[src/rtl/countdown_timer.sv]
// Loadable down-counter with terminal-count done pulse
// and optional auto-reload for periodic ticks.
module countdown_timer #(
  parameter int WIDTH = 8
) (
  input  logic             clk,
  input  logic             reset,
  input  logic             clear,
  input  logic             load,
  input  logic [WIDTH-1:0] load_value,
  input  logic             enable,
  input  logic             auto_reload,
  output logic [WIDTH-1:0] count,
  output logic             zero,
  output logic             busy,
  output logic             done
);

  typedef enum logic {
    IDLE = 1'b0,
    RUN  = 1'b1
  } state_t;

  state_t           state_q;
  state_t           state_d;
  logic [WIDTH-1:0] count_q;
  logic [WIDTH-1:0] count_d;
  logic [WIDTH-1:0] reload_q;
  logic [WIDTH-1:0] reload_d;
  logic             done_q;
  logic             done_d;

  logic             do_load;
  logic             tick;
  logic             at_term;
  logic             tick_term;
  logic             tick_dec;

  // Mutually exclusive action selects: clear > load > decrement.
  assign do_load   = load & ~clear;
  assign tick      = (state_q == RUN) & enable
                   & ~clear & ~load;
  assign at_term   = (count_q == WIDTH'(1));
  assign tick_term = tick & at_term;
  assign tick_dec  = tick & ~at_term;

  always_ff @(posedge clk or negedge reset) begin
    if (!reset) begin
      state_q  <= IDLE;
      count_q  <= '0;
      reload_q <= '0;
      done_q   <= 1'b0;
    end else begin
      state_q  <= state_d;
      count_q  <= count_d;
      reload_q <= reload_d;
      done_q   <= done_d;
    end
  end

  always_comb begin
    state_d  = state_q;
    count_d  = count_q;
    reload_d = reload_q;
    done_d   = 1'b0;
    unique case (1'b1)
      clear: begin
        count_d = '0;
        state_d = IDLE;
      end
      do_load: begin
        count_d  = load_value;
        reload_d = load_value;
        state_d  = (load_value != '0) ? RUN : IDLE;
      end
      tick_term: begin
        done_d = 1'b1;
        if (auto_reload) begin
          count_d = reload_q;
        end else begin
          count_d = '0;
          state_d = IDLE;
        end
      end
      tick_dec: begin
        count_d = count_q - WIDTH'(1);
      end
      default: begin
      end
    endcase
  end

  assign count = count_q;
  assign zero  = (count_q == '0);
  assign busy  = (state_q == RUN);
  assign done  = done_q;

endmodule

[config.mk]
export PLATFORM = asap7
export DESIGN_NAME = countdown_timer
export DESIGN_NICKNAME = d
export VERILOG_FILES = /design/src/rtl/countdown_timer.sv
export SDC_FILE = /design/constraint.sdc
export NUM_CORES = 1
export LEC_CHECK = 0
export BUFFER_PORTS_ARGS = -buffer_cell BUFx2_ASAP7_75t_R
export CORE_MARGIN = 0.5
export CORE_UTILIZATION = 55
export CORNER = TC
export DETAILED_ROUTE_END_ITERATION = 16
export MAX_ROUTING_LAYER = M5
export PLACE_DENSITY = 0.84
export SLEW_MARGIN = 20
export SYNTH_ARGS = -nofsm -noshare
export SYNTH_HDL_FRONTEND = slang
export SYNTH_SLANG_ARGS = --single-unit
[constraint.sdc]
# times in ps, capacitances in fF
create_clock -name clk -period 390 [get_ports clk]
set_clock_uncertainty 10 [all_clocks]
set_input_delay 39 -clock clk [delete_from_list [all_inputs] [get_ports clk]]
set_output_delay 39 -clock clk [all_outputs]
set_load 5 [all_outputs]
[asap7_excerpts/config.mk]
# From asap7/config.mk (excerpt)
# A value set with ?= is a default, which the design's own settings replace.
export DONT_USE_CELLS          = *x1p*_ASAP7* *xp*_ASAP7*
export DONT_USE_CELLS          += SDF* ICG*
export IO_PLACER_H             ?= M4
export IO_PLACER_V             ?= M5
export PLACE_DENSITY ?= 0.60
export MIN_ROUTING_LAYER       ?= M2
export MIN_CLK_ROUTING_LAYER   ?= M4
export MAX_ROUTING_LAYER       ?= M7
[asap7_excerpts/tech.lef]
# From asap7/lef/asap7_tech_1x_201209.lef (excerpt)
LAYER M2
  TYPE ROUTING ;
  DIRECTION HORIZONTAL ;
  WIDTH 0.018 ;
  PITCH 0.045 0.036 ;
END M2
LAYER M3
  TYPE ROUTING ;
  DIRECTION VERTICAL ;
  PITCH 0.036 ;
  WIDTH 0.018 ;
END M3
LAYER M4
  TYPE ROUTING ;
  DIRECTION HORIZONTAL ;
  PITCH 0.048 ;
  WIDTH 0.024 ;
END M4
LAYER M5
  TYPE ROUTING ;
  DIRECTION VERTICAL ;
  PITCH 0.048 ;
  WIDTH 0.024 ;
END M5
LAYER M6
  TYPE ROUTING ;
  DIRECTION HORIZONTAL ;
  PITCH 0.064 ;
  WIDTH 0.032 ;
END M6
LAYER M7
  TYPE ROUTING ;
  DIRECTION VERTICAL ;
  PITCH 0.064 ;
  WIDTH 0.032 ;
  TYPE ROUTING ;
  DIRECTION VERTICAL ;
END M7
# From asap7/lef/asap7sc7p5t_28_R_1x_220121a.lef (excerpt)
SITE asap7sc7p5t
  CLASS CORE ;
  SIZE 0.054 BY 0.270 ;
END asap7sc7p5t
[asap7_excerpts/setRC.tcl]
# From asap7/setRC.tcl (excerpt)
# Resistance in kohm and capacitance in fF, per um of wire. Final timing uses extracted values instead.
set_layer_rc -layer M2 -resistance 4.62311E-02 -capacitance 1.84542E-01
set_layer_rc -layer M3 -resistance 3.63251E-02 -capacitance 1.53955E-01
set_layer_rc -layer M4 -resistance 2.03083E-02 -capacitance 1.89434E-01
set_layer_rc -layer M5 -resistance 1.93005E-02 -capacitance 1.71593E-01
set_layer_rc -layer M6 -resistance 1.18619E-02 -capacitance 1.76146E-01
set_layer_rc -layer M7 -resistance 1.25311E-02 -capacitance 1.47030E-01
set_wire_rc -signal -resistance 3.23151E-02 -capacitance 1.73323E-01
set_wire_rc -clock -resistance 5.13971E-02 -capacitance 1.44549E-01
[asap7_excerpts/cells.lib]
/* Excerpt of the cell library that the flow read, with its values unchanged. Cells: for some kinds
   of gate, the type with the most instances after synthesis (run 1). Some cells of the worst setup
   path after synthesis (run 1) are included. Delay tables are given for some arcs of that path. Of
   an arc's conditions, only those that set its delay on the path are kept. Units and nominal
   conditions, the same in each file, are given once. Everything else is left out. */
/* asap7/lib/NLDM/asap7sc7p5t_AO_RVT_TT_nldm_211120.lib.gz */
library (asap7sc7p5t_AO_RVT_TT_nldm_211120) {
  delay_model : table_lookup;
  capacitive_load_unit (1,ff);
  leakage_power_unit : "1pW";
  time_unit : "1ps";
  voltage_unit : "1V";
  input_threshold_pct_fall : 50;
  input_threshold_pct_rise : 50;
  nom_temperature : 25;
  nom_voltage : 0.7;
  output_threshold_pct_fall : 50;
  output_threshold_pct_rise : 50;
  slew_lower_threshold_pct_fall : 10;
  slew_lower_threshold_pct_rise : 10;
  slew_upper_threshold_pct_fall : 90;
  slew_upper_threshold_pct_rise : 90;
  operating_conditions (PVT_0P7V_25C) {
    process : 1;
    temperature : 25;
    voltage : 0.7;
  }
  lu_table_template (delay_template_7x7_x1) {
    variable_1 : input_net_transition;
    variable_2 : total_output_net_capacitance;
  }
  cell (AO21x1_ASAP7_75t_R) {
    area : 0.08748;
    leakage_power () {
      value : 121.333;
    }
    pin (Y) {
      direction : output;
      function : "(A1 * A2) + (B)";
    }
    pin (A1) {
      direction : input;
      capacitance : 0.556025;
    }
    pin (A2) {
      direction : input;
      capacitance : 0.57002;
    }
    pin (B) {
      direction : input;
      capacitance : 0.570737;
    }
  }
  cell (AO221x2_ASAP7_75t_R) {
    area : 0.16038;
    pin (Y) {
      direction : output;
      function : "(A1 * A2) + (B1 * B2) + (C)";
      timing () {
        related_pin : "A2";
        timing_sense : positive_unate;
        timing_type : combinational;
        when : "(A1 * !B1 * !B2 * !C)";
        cell_rise (delay_template_7x7_x1) {
          index_1 ("5, 10, 20, 40, 80, 160, 320");
          index_2 ("1.44, 2.88, 5.76, 11.52, 23.04, 46.08, 92.16");
          values ( \
            "31.2307, 35.4259, 42.3884, 54.6774, 77.893, 123.665, 214.846", \
            "32.4111, 36.6088, 43.5511, 55.8272, 79.0646, 124.831, 216.011", \
            "34.6651, 38.8477, 45.8218, 58.1025, 81.338, 127.111, 218.294", \
            "39.5176, 43.5745, 50.671, 62.8678, 86.1055, 131.861, 223.057", \
            "47.4874, 51.7965, 58.8605, 71.2128, 94.4863, 140.263, 231.462", \
            "59.5374, 63.9683, 71.2995, 83.7729, 107.114, 152.929, 244.2", \
            "76.5104, 81.4361, 89.062, 101.816, 125.144, 170.965, 262.202" \
          );
        }
      }
    }
    pin (A1) {
      direction : input;
      capacitance : 0.47135;
    }
    pin (A2) {
      direction : input;
      capacitance : 0.437134;
    }
    pin (B1) {
      direction : input;
      capacitance : 0.517559;
    }
    pin (B2) {
      direction : input;
      capacitance : 0.484716;
    }
    pin (C) {
      direction : input;
      capacitance : 0.481283;
    }
  }
}
/* asap7/lib/NLDM/asap7sc7p5t_INVBUF_RVT_TT_nldm_220122.lib.gz */
library (asap7sc7p5t_INVBUF_RVT_TT_nldm_211120) {
  cell (INVx1_ASAP7_75t_R) {
    area : 0.04374;
    leakage_power () {
      value : 51.1588;
    }
    pin (Y) {
      direction : output;
      function : "!A";
    }
    pin (A) {
      direction : input;
      capacitance : 0.619928;
    }
  }
}
/* asap7/lib/NLDM/asap7sc7p5t_SEQ_RVT_TT_nldm_220123.lib */
library (asap7sc7p5t_SEQ_RVT_TT_nldm_220123) {
  lu_table_template (delay_template_7x7) {
    variable_1 : input_net_transition;
    variable_2 : total_output_net_capacitance;
  }
  cell (DFFASRHQNx1_ASAP7_75t_R) {
    area : 0.37908;
    leakage_power () {
      value : 288.555;
    }
    pin (QN) {
      direction : output;
      function : "IQN";
      timing () {
        related_pin : "CLK";
        timing_sense : non_unate;
        timing_type : rising_edge;
        cell_rise (delay_template_7x7) {
          index_1 ("5, 10, 20, 40, 80, 160, 320");
          index_2 ("0.72, 1.44, 2.88, 5.76, 11.52, 23.04, 46.08");
          values ( \
            "51.286, 56.4726, 65.0016, 79.1087, 103.387, 149.391, 240.437", \
            "53.0107, 58.1956, 66.7304, 80.8384, 105.117, 151.12, 242.151", \
            "56.3661, 61.5683, 70.0939, 84.197, 108.496, 154.343, 245.679", \
            "61.9452, 67.1315, 75.668, 89.7751, 114.05, 160.054, 251.087", \
            "69.8395, 75.034, 83.5705, 97.6775, 121.97, 167.944, 259.157", \
            "80.5917, 85.7686, 94.3048, 108.414, 132.658, 178.637, 269.669", \
            "94.6007, 99.7828, 108.309, 122.414, 146.703, 192.672, 283.54" \
          );
        }
      }
    }
    pin (CLK) {
      direction : input;
      capacitance : 0.462899;
    }
    pin (D) {
      direction : input;
      capacitance : 0.561679;
    }
    pin (RESETN) {
      direction : input;
      capacitance : 0.73979;
    }
    pin (SETN) {
      direction : input;
      capacitance : 1.07945;
    }
    ff (IQN,IQNN) {
      clear : "!SETN";
      clocked_on : "CLK";
      next_state : "!D";
      preset : "!RESETN";
    }
  }
}
/* asap7/lib/NLDM/asap7sc7p5t_SIMPLE_RVT_TT_nldm_211120.lib.gz */
library (asap7sc7p5t_SIMPLE_RVT_TT_nldm_211120) {
  lu_table_template (delay_template_7x7_x1) {
    variable_1 : input_net_transition;
    variable_2 : total_output_net_capacitance;
  }
  cell (AND2x2_ASAP7_75t_R) {
    area : 0.08748;
    pin (Y) {
      direction : output;
      function : "(A * B)";
      timing () {
        related_pin : "A";
        timing_sense : positive_unate;
        timing_type : combinational;
        cell_rise (delay_template_7x7_x1) {
          index_1 ("5, 10, 20, 40, 80, 160, 320");
          index_2 ("1.44, 2.88, 5.76, 11.52, 23.04, 46.08, 92.16");
          values ( \
            "19.6216, 23.2398, 29.5261, 41.2692, 64.2117, 109.877, 201.055", \
            "20.8447, 24.452, 30.7625, 42.4974, 65.4453, 111.108, 202.296", \
            "23.1758, 26.7769, 33.0713, 44.8158, 67.7661, 113.436, 204.627", \
            "27.0086, 30.6699, 37.0588, 48.8393, 71.7961, 117.465, 208.665", \
            "32.5151, 36.3332, 42.7729, 54.6231, 77.6868, 123.309, 214.527", \
            "39.8193, 43.8073, 50.371, 62.3047, 85.3801, 131.204, 222.435", \
            "48.5292, 52.9211, 59.8554, 71.9447, 95.0165, 140.764, 232.079" \
          );
        }
      }
    }
    pin (A) {
      direction : input;
      capacitance : 0.483326;
    }
    pin (B) {
      direction : input;
      capacitance : 0.526322;
    }
  }
  cell (NAND2x1_ASAP7_75t_R) {
    area : 0.08748;
    leakage_power () {
      value : 91.2355;
    }
    pin (Y) {
      direction : output;
      function : "(!A) + (!B)";
    }
    pin (A) {
      direction : input;
      capacitance : 0.990183;
    }
    pin (B) {
      direction : input;
      capacitance : 0.990331;
    }
  }
  cell (NOR2x1_ASAP7_75t_R) {
    area : 0.08748;
    leakage_power () {
      value : 82.0628;
    }
    pin (Y) {
      direction : output;
      function : "(!A * !B)";
    }
    pin (A) {
      direction : input;
      capacitance : 1.00136;
    }
    pin (B) {
      direction : input;
      capacitance : 1.01718;
    }
  }
}
* Yosys cells after proc, flatten, opt, wreduce, memory -nomap -nowiden *
Cells that the tools add are included.
Widths: inputs -> output; s select.

word-level totals
  output and inout port bits = 11
  flip-flop bits (word level) = 18
  word-level logic and storage cells = 27
  input bits = 14

cells by class
  equal/unequal tests = 2
  bitwise gates (word level) = 9
  mux-type cells = 6
  reduce and logical (&&, ||, !) cells = 5
  add/subtract/negate cells = 1

operator list
  cell                 number
  $pmux 8 s4           1
  $eq 8x1->1 const B   1
  $logic_not 8->1      1
  $mux 8               1
  $reduce_bool 8->1    1
  $sub 8x1->8 const B  1
  $and 1x1->1          6
  $reduce_bool 4->1    1
  $mux 1               3
  $not 1->1            3
  $pmux 1 s3           1
  $reduce_bool 3->1    1
  $ne 2x2->1 const B   1
  $reduce_and 2->1     1

* Logic depth before layout (Yosys ltp) *
Gate-level depths: netlist (run 1).

  depth in word-level cells = 6
  depth in mapped cells = 6
  depth with buffers taken out = 4

* Worst setup path after synthesis (run 1) *
OpenSTA, ideal clock, no wires.

  kind = register -> register
  start = register count_q[5] (netlist: count[5])
  end = register count_q[2] (netlist: count[2])
  required time = 359.4 ps
  arrival = 226.6 ps
  slack = 132.7 ps
  cell stages (with the launch flop) = 7
  setup time = 20.6 ps
  period minus slack after synthesis = 257.3 ps
  path buffers = 2
  cells stage by stage = DFFASRHQNx1 > BUFx6f > AND4x1 > AND5x1 > BUFx6f > AND2x2 > AO221x2

on the way
  cells in the longest elaborated chain, start to end = 4
  elaborated cells between the ends (all ways) = 6
  classes of those cells = 1 x eq/ne; 1 x mux; 3 x bitwise; 1 x reduce/logical

RTL lines
  what                                             line  source
  from (decl)                                      26    logic [WIDTH-1:0] count_q;
  from (signal assigned)                           55    count_q <= count_d;
  $eq 8x1->1 *                                     43    assign at_term = (count_q == WIDTH'(1));
  $not 1->1                                        45    assign tick_dec = tick & ~at_term;
  $and 1x1->1                                      45
  $pmux 8 s4 or $reduce_bool 4->1 (tied branches)  n/a

Every way passes the cells marked *; elsewhere a longest branch is shown, timed or not.
A chain may end at the register's enable or synchronous reset.

* Worst setup path after layout (run 1) *
  start = register count_q[0] (netlist: count[0])
  end = output port zero

on the way
  cells in the longest elaborated chain, start to end = 1

RTL lines
  what             line  source
  $logic_not 8->1  94    assign zero = (count_q == '0);
  to (decl)        14    output logic zero,

No other way between the ends.

* Cells and area after synthesis (run 1), for the excerpt's cell types *
cells by type
  library cell                   number  area (um2)
  INVx1                          19      0.831
  DFFASRHQNx1                    18      6.823
  NAND2x1                        13      1.137
  AO21x1                         9       0.787
  NOR2x1                         8       0.700
  AND2x2                         4       0.350
  AO221x2                        3       0.481
  types not in the excerpt (23)  64      7.480
  all cells                      138     18.590

* Slew, load and delay along the worst setup path after synthesis (run 1) *
OpenSTA, ideal clock, no wires.

start of the path
  kind = register -> register
  clock arrival at the launching flip-flop = 0.0 ps

arc by arc
  library cell  arc      transitions  slew at the input (ps)  fanout  load (fF)  cell delay (ps)
  DFFASRHQNx1   CLK->QN  rise->rise   0.0                     1       1.20       53.0
  BUFx6f        A->Y     rise->rise   23.9                    8       5.73       23.1
  AND4x1        C->Y     rise->rise   13.0                    2       0.99       32.2
  AND5x1        E->Y     rise->rise   17.6                    2       1.69       46.2
  BUFx6f        A->Y     rise->rise   25.3                    10      4.62       22.5
  AND2x2        A->Y     rise->rise   11.5                    2       0.87       19.8
  AO221x2       A2->Y    rise->rise   9.8                     1       0.56       29.8

at the end point
  arrival = 226.6 ps
  required time = 359.4 ps
  slack = 132.7 ps

==> results.json, run 1 <==
{
  "post_drt_wl_per_cell_um": 1.58,
  "synth_area_leader_cell": "DFFASRHQNx1",
  "core_sq_um": 32.5,
  "grtUsageTotal_pct": 13.4,
  "cts_tree": "built",
  "start_kind": "flop",
  "m2_length_um": 132,
  "worst-path-buf-inv": 1,
  "p_sw_mw": 0.0511,
  "dpl_cell_area_sq_um": 21.3,
  "fp.dieH_um": 6.81,
  "crit_path_max_fanout": 9,
  "ys_types": 30,
  "clock.fmax_mhz": 3260,
  "leakagePower_nw": 13.9,
  "clk_latency_ps": 46,
  "initial_core_util_pct": 57.3,
  "wl_m3_um": 177,
  "areaGrowthSynthToFinish_pct": 18.3,
  "p_comb_share_pct": 35.3,
  "place_hpwl_um": 265,
  "final_util_pct": 67.7,
  "cts.reportedPaths.clkPinSlew_ps": 32,
  "post-route-min-period_ps": 306,
  "regArea_sq_um": 6.82,
  "clock-sinks": 18,
  "final_nets": 193,
  "max-cap-violations": 0,
  "grt_pass1_wl_um": 575,
  "yosysWarnings": 1,
  "tightest_slew_ps": 113,
  "grt_max_degree": 19,
  "cts_buffers": 3,
  "max_stage_delay_ps": 108,
  "die-width_um": 6.81,
  "fillers": 195,
  "grt_pass1_vias": 1291,
  "yosysMostFrequentCell": "INVx1",
  "crit_type": "reg2out",
  "cp_slowest_cell": "DFFASRHQNx1",
  "num_rows": 21,
  "drtAntennaViolNets": 0,
  "yosys_most_used_dff": "DFFASRHQNx1",
  "peakVddDrop_v": 0.00380,
  "dp_cells": 212,
  "slew_violations": 0,
  "path_delay_family": "flip-flops",
  "die_area_sq_um": 46.4,
  "gr-total-overflow": 0,
  "multi_input_area_sq_um": 9.62,
  "crit_required_ps": 341,
  "drc": 0,
  "wl_um": 347,
  "cts_buffer_depth": 2,
  "switching_share_pct": 37.2,
  "seq_power_share_pct": 40.3,
  "synth-seq-cells": 18,
  "yosys-top-cells-count": "INVx1 (19), DFFASRHQNx1 (18), NAND2x1 (13)",
  "worstPathArrival_ps": 257,
  "cp-end-kind": "output port",
  "cp_cell_sequence": "AND4x1 > AND2x2 > BUFx2",
  "hold_path_class": "in2reg",
  "drive_gt1_share_pct": 36.5,
  "yosysSeqAreaShare_pct": 36.7,
  "first_pass_iters": 4,
  "finalSetupTns_ps": 0,
  "io_pins": 25,
  "finalCritPeriodShare_pct": 78.6,
  "h-tree-depth": 1,
  "power_frac_clock_pct": 24.4,
  "status": "completed",
  "synthTopCellsByArea": "DFFASRHQNx1 (37%), NAND2x1 (6.1%), AO32x1 (5.0%), INVx1 (4.5%), AO21x1 (4.2%)",
  "synth_area_per_cell_sq_um": 0.135,
  "wl_m4_um": 27,
  "via_per_inst": 6.51,
  "hold_violations": 0,
  "place.gp.congestion": 0.531,
  "dr.first_iter.drc_count": 50,
  "p_total_mw": 0.137,
  "syn_area_sq_um": 18.6,
  "p_per_area_nw_per_um2": 6250,
  "synthArstFlopShare_pct": 100,
  "num_vias": 1433,
  "setup_violations": 0,
  "rsz0062_at_grt": "no",
  "diodes": 0,
  "io_buffer_count": 24,
  "relSlewSlack_pct": 64.8,
  "instances_no_fill": 220,
  "yosysTopAreaCellShare_pct": 36.7,
  "cts-root-buf": "BUFx2",
  "synthCells": 138,
  "design_area_sq_um": 22.0,
  "internal_power_mw": 0.0863
}
==> worst reg2reg max path, stage delays in order (launching register included) <==
cell	delay, ps
DFFASRHQNx1	90
AND4x1	42
AND5x1	65
AO221x2	38
OA211x2	26
==> metrics by stage <==
stage	worst slack, ps	hold WS (ps)
finish	83.5	2.10
global route	73.7	0.0159
CTS	82.5	0.216
detailed placement	108	41.9
global placement	112	41.9
floorplan	133	7.84
==> power groups by stage <==
stage | Clock, mW | Combinational [mW] | Sequential (mW)
2_1_floorplan | 0 | 0.0437 | 0.0527
4_1_cts | 0.0342 | 0.0479 | 0.0553
3_5_place_dp | 0 | 0.0474 | 0.0566
3_3_place_gp | 0 | 0.0472 | 0.0564
6_report | 0.0336 | 0.0485 | 0.0554
5_1_grt | 0.0358 | 0.0505 | 0.0558
==> area by class of cell <==
type | count | area share (%)
clock buffer | 4 | 1.79
inverter | 22 | 4.97
multi-input combinational | 88 | 43.8
sequential | 18 | 31.0
tap | 42 | 5.57
tie | 18 | 3.58
timing repair buffer | 28 | 9.28
==> cell families after synthesis <==
family / count (synthesis) / synth area share (%)
AOI/OAI and AO/OA: 39 / 26.0
xor gates and xnor gates: 2 / 1.73
buffers and inverters: 31 / 11.3
DFF: 18 / 36.7
other: 1 / 0.235
and+or+nand+nor: 47 / 24.0
==> placed cells by master, fill, tap and decap left out, drive strengths merged, types with 3 or more instances in the layout <==
cell and count:
AO221 6, BUF 32, INV 22, NAND2 13, OR2 4, DFFASRHQN 18
TIEHI 18, OA21 7, OA211 5, AND5 5, AO32 8, AND3 5
NOR2 8, AO21 9, AND2 4, AND4 3
==> worst paths after layout <==
path,startpoint,to,slack (ps),cells past startpoint
worst max-delay path,count[0],zero,84,3
max in group asynchronous,reset,count[4],327,3
worst min register to register,reload_q[1],reload_q[1],62,2
min in group asynchronous,reset,busy,15,3
worst min-delay path,load_value[7],reload_q[7],2,2
worst max register to register,count[5],count[7],101,4
==> layer usage <==
metal  vias to the layer above  GRT usage (%)  part of all wire [%]
M1                         555              -                     -
M5                           0           3.70                   2.6
M2                         783           24.2                    38
M3                          80           21.0                    51
M7                           -              -                     0
M4                          15           1.53                   7.8
M6                           0              -                     0
==> what timing repair did <==
action	CTS	global route
hold buffers	2	2
setup buffers	0	0
gates resized for setup	0	0
hold endpoints to repair	19	3
==> sequential cells by signal, summed over array words and instances, names as in the netlist <==
signal,flops
count,8
done,1
busy,1
reload_q,8
(Power assumes the default switching activity.)
==> run 2: changes to the inputs <==
- CORE_UTILIZATION: 55 -> 51
- PLACE_DENSITY: 0.84 -> 0.82
- clock period: 390 -> 250 ps (I/O delays scaled with it)
==> run 2 against run 1 <==
The flow now finishes with violations (setup timing). First-iteration DRC count down 44%. Via count up 11%. Core utilization rose by 1.5 points. Highest routed layer unchanged.
==> results.json, run 2 (synthesis gave the netlist of run 1 again) <==
{
  "post-route-min-period_ps": 254,
  "setup_ws_ps": -3.59,
  "drtAntennaViolNets": 0,
  "clock.fmax_mhz": 3940,
  "hold_violations": 0,
  "cts_buffers": 3,
  "cp-end-kind": "flop",
  "relSlewSlack_pct": 75.2,
  "hold_depth": 3,
  "num_rows": 22,
  "crit_path_max_fanout": 6,
  "clock-sinks": 18,
  "clk_latency_ps": 43,
  "dp_cells": 226,
  "place.gp.congestion": 0.512,
  "rr_endpoint": "count[4]",
  "io_buffer_count": 24,
  "drive_gt1_share_pct": 45.8,
  "mostFrequentLayoutCell": "BUFx2",
  "cts.reportedPaths.clkPinSlew_ps": 28,
  "die_area_sq_um": 49.5,
  "diodes": 0,
  "crit_type": "reg2reg",
  "tightest_slew_ps": 79.3,
  "first_pass_iters": 4,
  "internal_power_mw": 0.134,
  "io_pins": 25,
  "wl_m4_um": 39,
  "fp.dieH_um": 7.04,
  "cts_buffer_depth": 2,
  "m2_length_um": 132,
  "reg2regPathDepth": 5,
  "rrSetupSlack_ps": -4,
  "seq_power_share_pct": 37.3,
  "worst-path-buf-inv": 2,
  "instances_no_fill": 247,
  "crit_required_ps": 279,
  "final_nets": 219,
  "cts_tree": "built",
  "rsz0062_at_grt": "yes",
  "cp_cell_sequence": "INVx2 > OR5x1 > BUFx3 > AO31x2 > AO221x2",
  "cp_slowest_cell": "DFFASRHQNx1",
  "drc": 0,
  "p_sw_mw": 0.0827,
  "gr-total-overflow": 0,
  "grtUsageTotal_pct": 13.0,
  "leakagePower_nw": 17.4,
  "reg2reg_from": "count[3]",
  "wl_um": 397,
  "areaGrowthSynthToFinish_pct": 32.6,
  "holdWs_ps": 8.11,
  "slew_violations": 0,
  "dr.first_iter.drc_count": 28,
  "status": "finished, violations left",
  "cts-root-buf": "BUFx2",
  "finalCritPeriodShare_pct": 101,
  "path_delay_family": "flip-flops",
  "violations": "setup timing",
  "min_delay_worst_endpoint": "reload_q[5]",
  "core_sq_um": 35.6,
  "h-tree-depth": 1,
  "power_frac_clock_pct": 16.6,
  "die-width_um": 7.04,
  "via_per_inst": 6.45,
  "grt_pass1_wl_um": 633,
  "hold_start": "load_value[5]",
  "initial_core_util_pct": 52.2,
  "layout_common_cells": "BUFx2 (36), INVx1 (19), DFFASRHQNx1 (18), TIEHIx1 (18), BUFx3 (18)",
  "grt_pass1_vias": 1467,
  "grt_max_degree": 19,
  "worstPathArrival_ps": 283,
  "peakVddDrop_v": 0.00309,
  "p_per_area_nw_per_um2": 8800,
  "max_stage_delay_ps": 79,
  "p_comb_share_pct": 46.1,
  "num_vias": 1593,
  "hold_path_class": "in2reg",
  "dp_slack_ps": -14.7,
  "start_kind": "flop",
  "max-cap-violations": 0,
  "post_drt_wl_per_cell_um": 1.61,
  "place_hpwl_um": 299,
  "switching_share_pct": 38.1,
  "setup_violations": 5,
  "wl_m3_um": 217,
  "path_depth": 5
}
[run 2: cell count changes in the layout (fill, tap and decap cells not counted), sizes merged]
| cell | before | now |
|---|---|---|
| BUF | 32 | 56 |
| AND5 | 5 | 6 |
[run 2: what timing repair did]
item,in CTS,in global routing
setup buffers,5,2
setup endpoints to repair,9,10
hold buffers,10,0
gates resized for setup,2,5
cloned,0,1
pin swaps,2,4
hold endpoints to repair,26,0
[run 2: power groups by stage]
| stage | combinational (mW) | sequential, mW | clock (mW) |
|---|---|---|---|
| floorplan | 0.0683 | 0.0822 | 0 |
| global placement | 0.0863 | 0.0829 | 0 |
| detailed placement | 0.0877 | 0.0832 | 0 |
| CTS | 0.0950 | 0.0810 | 0.0366 |
| global route | 0.104 | 0.0815 | 0.0388 |
| finish | 0.100 | 0.0810 | 0.0360 |
[run 2: worst max path at each step]
stage,from,endpoint,slack (ps)
2_1_floorplan,count[5],count[5],-1
3_3_place_gp,count[4],count[7],-10
3_5_place_dp,count[4],count[7],-15
4_1_cts,count[3],count[4],-1
5_1_grt,count[3],count[4],-7
6_report,count[3],count[4],-4
[run 2: final cells by class]
type | instances | area (sq um)
multi-input combinational | 89 | 10.2
clock buffer | 3 | 0.219
sequential | 18 | 6.82
tap | 44 | 1.28
fill | 190 | 10.9
timing repair buffer | 53 | 4.27
inverter | 22 | 1.09
tie | 18 | 0.787
[run 2: metrics by stage]
| step | instance area, sq um | utilization (%) | total power, mW | setup TNS, ps |
|---|---|---|---|---|
| after floorplan | 19.4 | - | 0.150 | -4.63 |
| after global placement | 22.5 | 63.3 | 0.169 | -36.2 |
| after detailed placement | 22.5 | 63.3 | 0.171 | -77.3 |
| after CTS | 24.1 | 67.7 | 0.213 | -1.27 |
| after global routing | 24.7 | 69.2 | 0.224 | -40.2 |
| final | 24.7 | 69.2 | 0.217 | -11.0 |
[run 2: worst register-to-register path, stage delays in order (launching register included)]
cell and delay [ps]:
DFFASRHQNx1 79, INVx2 14, OR5x1 64, BUFx3 31
AO31x2 20, AO221x2 32
[run 2: metal layers]
layer  share of wire [%]  GRT usage (%)  up-vias
M6                     0              -        0
M5                   1.8           2.06        0
M4                   9.8           1.69       14
M1                     -              -      610
M2                    33           21.3      844
M3                    55           23.0      125
M7                     0              -        -
==> run 3: changes to the inputs <==
--- a/constraint.sdc
+++ b/constraint.sdc
@@ -5,2 +5,2 @@
 set_output_delay 25 -clock clk [all_outputs]
-set_load 5 [all_outputs]
+set_load 0.5 [all_outputs]
==> run 3 against run 2 <==
The run still ends with setup timing unresolved. Critical path type unchanged. Critical path depth stayed put. Via count fell by 2.2%. Routed wire length fell by 3.8%. Highest routed layer unchanged. Register-to-register slack is essentially flat. Core utilization is 1.0 points lower. Critical endpoint unchanged. Clock power grew 2%. Sequential share of layout area increased by 0.42 points. Sequential power about the same. Global-route usage up 0.065 points. Final cell count shrank 1.2%. Combinational power shrank 12%. First-iteration DRC count fell by 7.1%.
==> results.json, run 3 (synthesis gave the netlist of run 1 again) <==
{
  "status": "finished, violations left",
  "violations": "setup timing",
  "switching_share_pct": 35.8,
  "h-tree-depth": 1,
  "io_buffer_count": 24,
  "dp_slack_ps": -14.7,
  "crit_path_max_fanout": 6,
  "start_kind": "flop",
  "drc": 0,
  "leakagePower_nw": 16.9,
  "peakVddDrop_v": 0.00299,
  "post-route-min-period_ps": 252,
  "gr-total-overflow": 0,
  "grt_max_degree": 19,
  "clock.fmax_mhz": 3970,
  "crit_required_ps": 280,
  "place.gp.congestion": 0.512,
  "crit_type": "reg2reg",
  "initial_core_util_pct": 52.2,
  "max-cap-violations": 0,
  "grt_pass1_vias": 1465,
  "cts_tree": "built",
  "place_hpwl_um": 299,
  "final_nets": 216,
  "diodes": 0,
  "drtAntennaViolNets": 0,
  "internal_power_mw": 0.132,
  "grt_pass1_wl_um": 636,
  "design_area_sq_um": 24.3,
  "io_pins": 25,
  "setup_ws_ps": -2.19,
  "via_per_inst": 6.39,
  "clk_latency_ps": 44,
  "fp.dieH_um": 7.04,
  "worstPathArrival_ps": 282,
  "hold_violations": 0,
  "cts_buffer_depth": 2,
  "seq_power_share_pct": 39.4,
  "wl_um": 382,
  "num_vias": 1558,
  "cts_buffers": 3,
  "relSlewSlack_pct": 75.7,
  "first_pass_iters": 2,
  "reg2regPathDepth": 5,
  "rsz0062_at_grt": "yes",
  "drive_gt1_share_pct": 45.0,
  "finalCritPeriodShare_pct": 101,
  "setup_violations": 5,
  "die-width_um": 7.04,
  "cts-root-buf": "BUFx2",
  "dpl_cell_area_sq_um": 22.5,
  "grtUsageTotal_pct": 13.0,
  "wl_m3_um": 204,
  "core_sq_um": 35.6,
  "wl_m4_um": 34,
  "cp-end-kind": "flop",
  "slew_violations": 0,
  "mostFrequentLayoutCell": "BUFx2",
  "hold_path_class": "in2async",
  "layout_common_cells": "BUFx2 (36), INVx1 (19), DFFASRHQNx1 (18), TIEHIx1 (18), BUFx3 (17)",
  "post_drt_wl_per_cell_um": 1.57,
  "clock-sinks": 18,
  "reg2reg_from": "count[3]",
  "areaGrowthSynthToFinish_pct": 30.7,
  "p_sw_mw": 0.0738,
  "p_per_area_nw_per_um2": 8480,
  "die_area_sq_um": 49.5,
  "startpoint": "count[3]",
  "cts.reportedPaths.clkPinSlew_ps": 29,
  "p_comb_share_pct": 42.8,
  "m2_length_um": 136,
  "final_util_pct": 68.2,
  "tightest_slew_ps": 77.8,
  "dr.first_iter.drc_count": 26,
  "num_rows": 22,
  "power_frac_clock_pct": 17.8
}
## run 3: per-stage QoR
stage | total power [mW] | hold slack, ps | TNS (ps) | cells
2_1_floorplan | 0.142 | -6.16 | -4.34 | 155
3_3_place_gp | 0.161 | 27.3 | -36.2 | 226
3_5_place_dp | 0.162 | 27.5 | -77.3 | 226
4_1_cts | 0.204 | 5.65 | -0.817 | 242
5_1_grt | 0.212 | 6.81 | -24.5 | 244
6_report | 0.206 | 5.03 | -5.42 | 244
## run 3: path summary, 6_finish.rpt
path	to	slack (ps)
max	count[4]	-2
min	count[4]	5
max reg2reg	count[4]	-2
min reg2reg	reload_q[1]	65
max in group asynchronous	reload_q[7]	201
min in group clk	reload_q[5]	7
## run 3: final cells by class
class	count	area, sq um
Timing Repair Buffer	51	4.04
Tap cell	44	1.28
Tie cell	18	0.787
Fill cell	191	11.3
Multi-Input combinational cell	88	10.0
Inverter	22	1.09
Sequential cell	18	6.82
Clock buffer	3	0.219
## run 3: timing repair
item,4_1_cts,5_1_grt
resized for setup,3,1
setup endpoints to repair,9,8
hold endpoints to repair,26,0
setup buffers,3,2
hold buffers,10,0
pin swaps,0,4
## run 3: metal layers
| layer | up-vias | share of wire, % | GRT usage, % |
|---|---|---|---|
| M1 | 600 | - | - |
| M2 | 830 | 36 | 21.7 |
| M3 | 114 | 53 | 22.9 |
| M4 | 14 | 8.9 | 1.69 |
| M5 | 0 | 1.8 | 2.06 |
| M6 | 0 | 0 | - |
| M7 | - | 0 | - |
## run 3: worst max-delay path, stage by stage (launching register included)
cell	delay, ps
DFFASRHQNx1	80
INVx2	14
OR5x1	60
BUFx3	31
AO31x2	20
AO221x2	32
## run 3: power groups by stage
stage / Clock, mW / Combinational [mW] / Sequential (mW)
final: 0.0366 / 0.0882 / 0.0812
after global routing: 0.0388 / 0.0915 / 0.0817
after CTS: 0.0366 / 0.0861 / 0.0812
after detailed placement: 0 / 0.0793 / 0.0832
after global placement: 0 / 0.0779 / 0.0829
after floorplan: 0 / 0.0600 / 0.0822
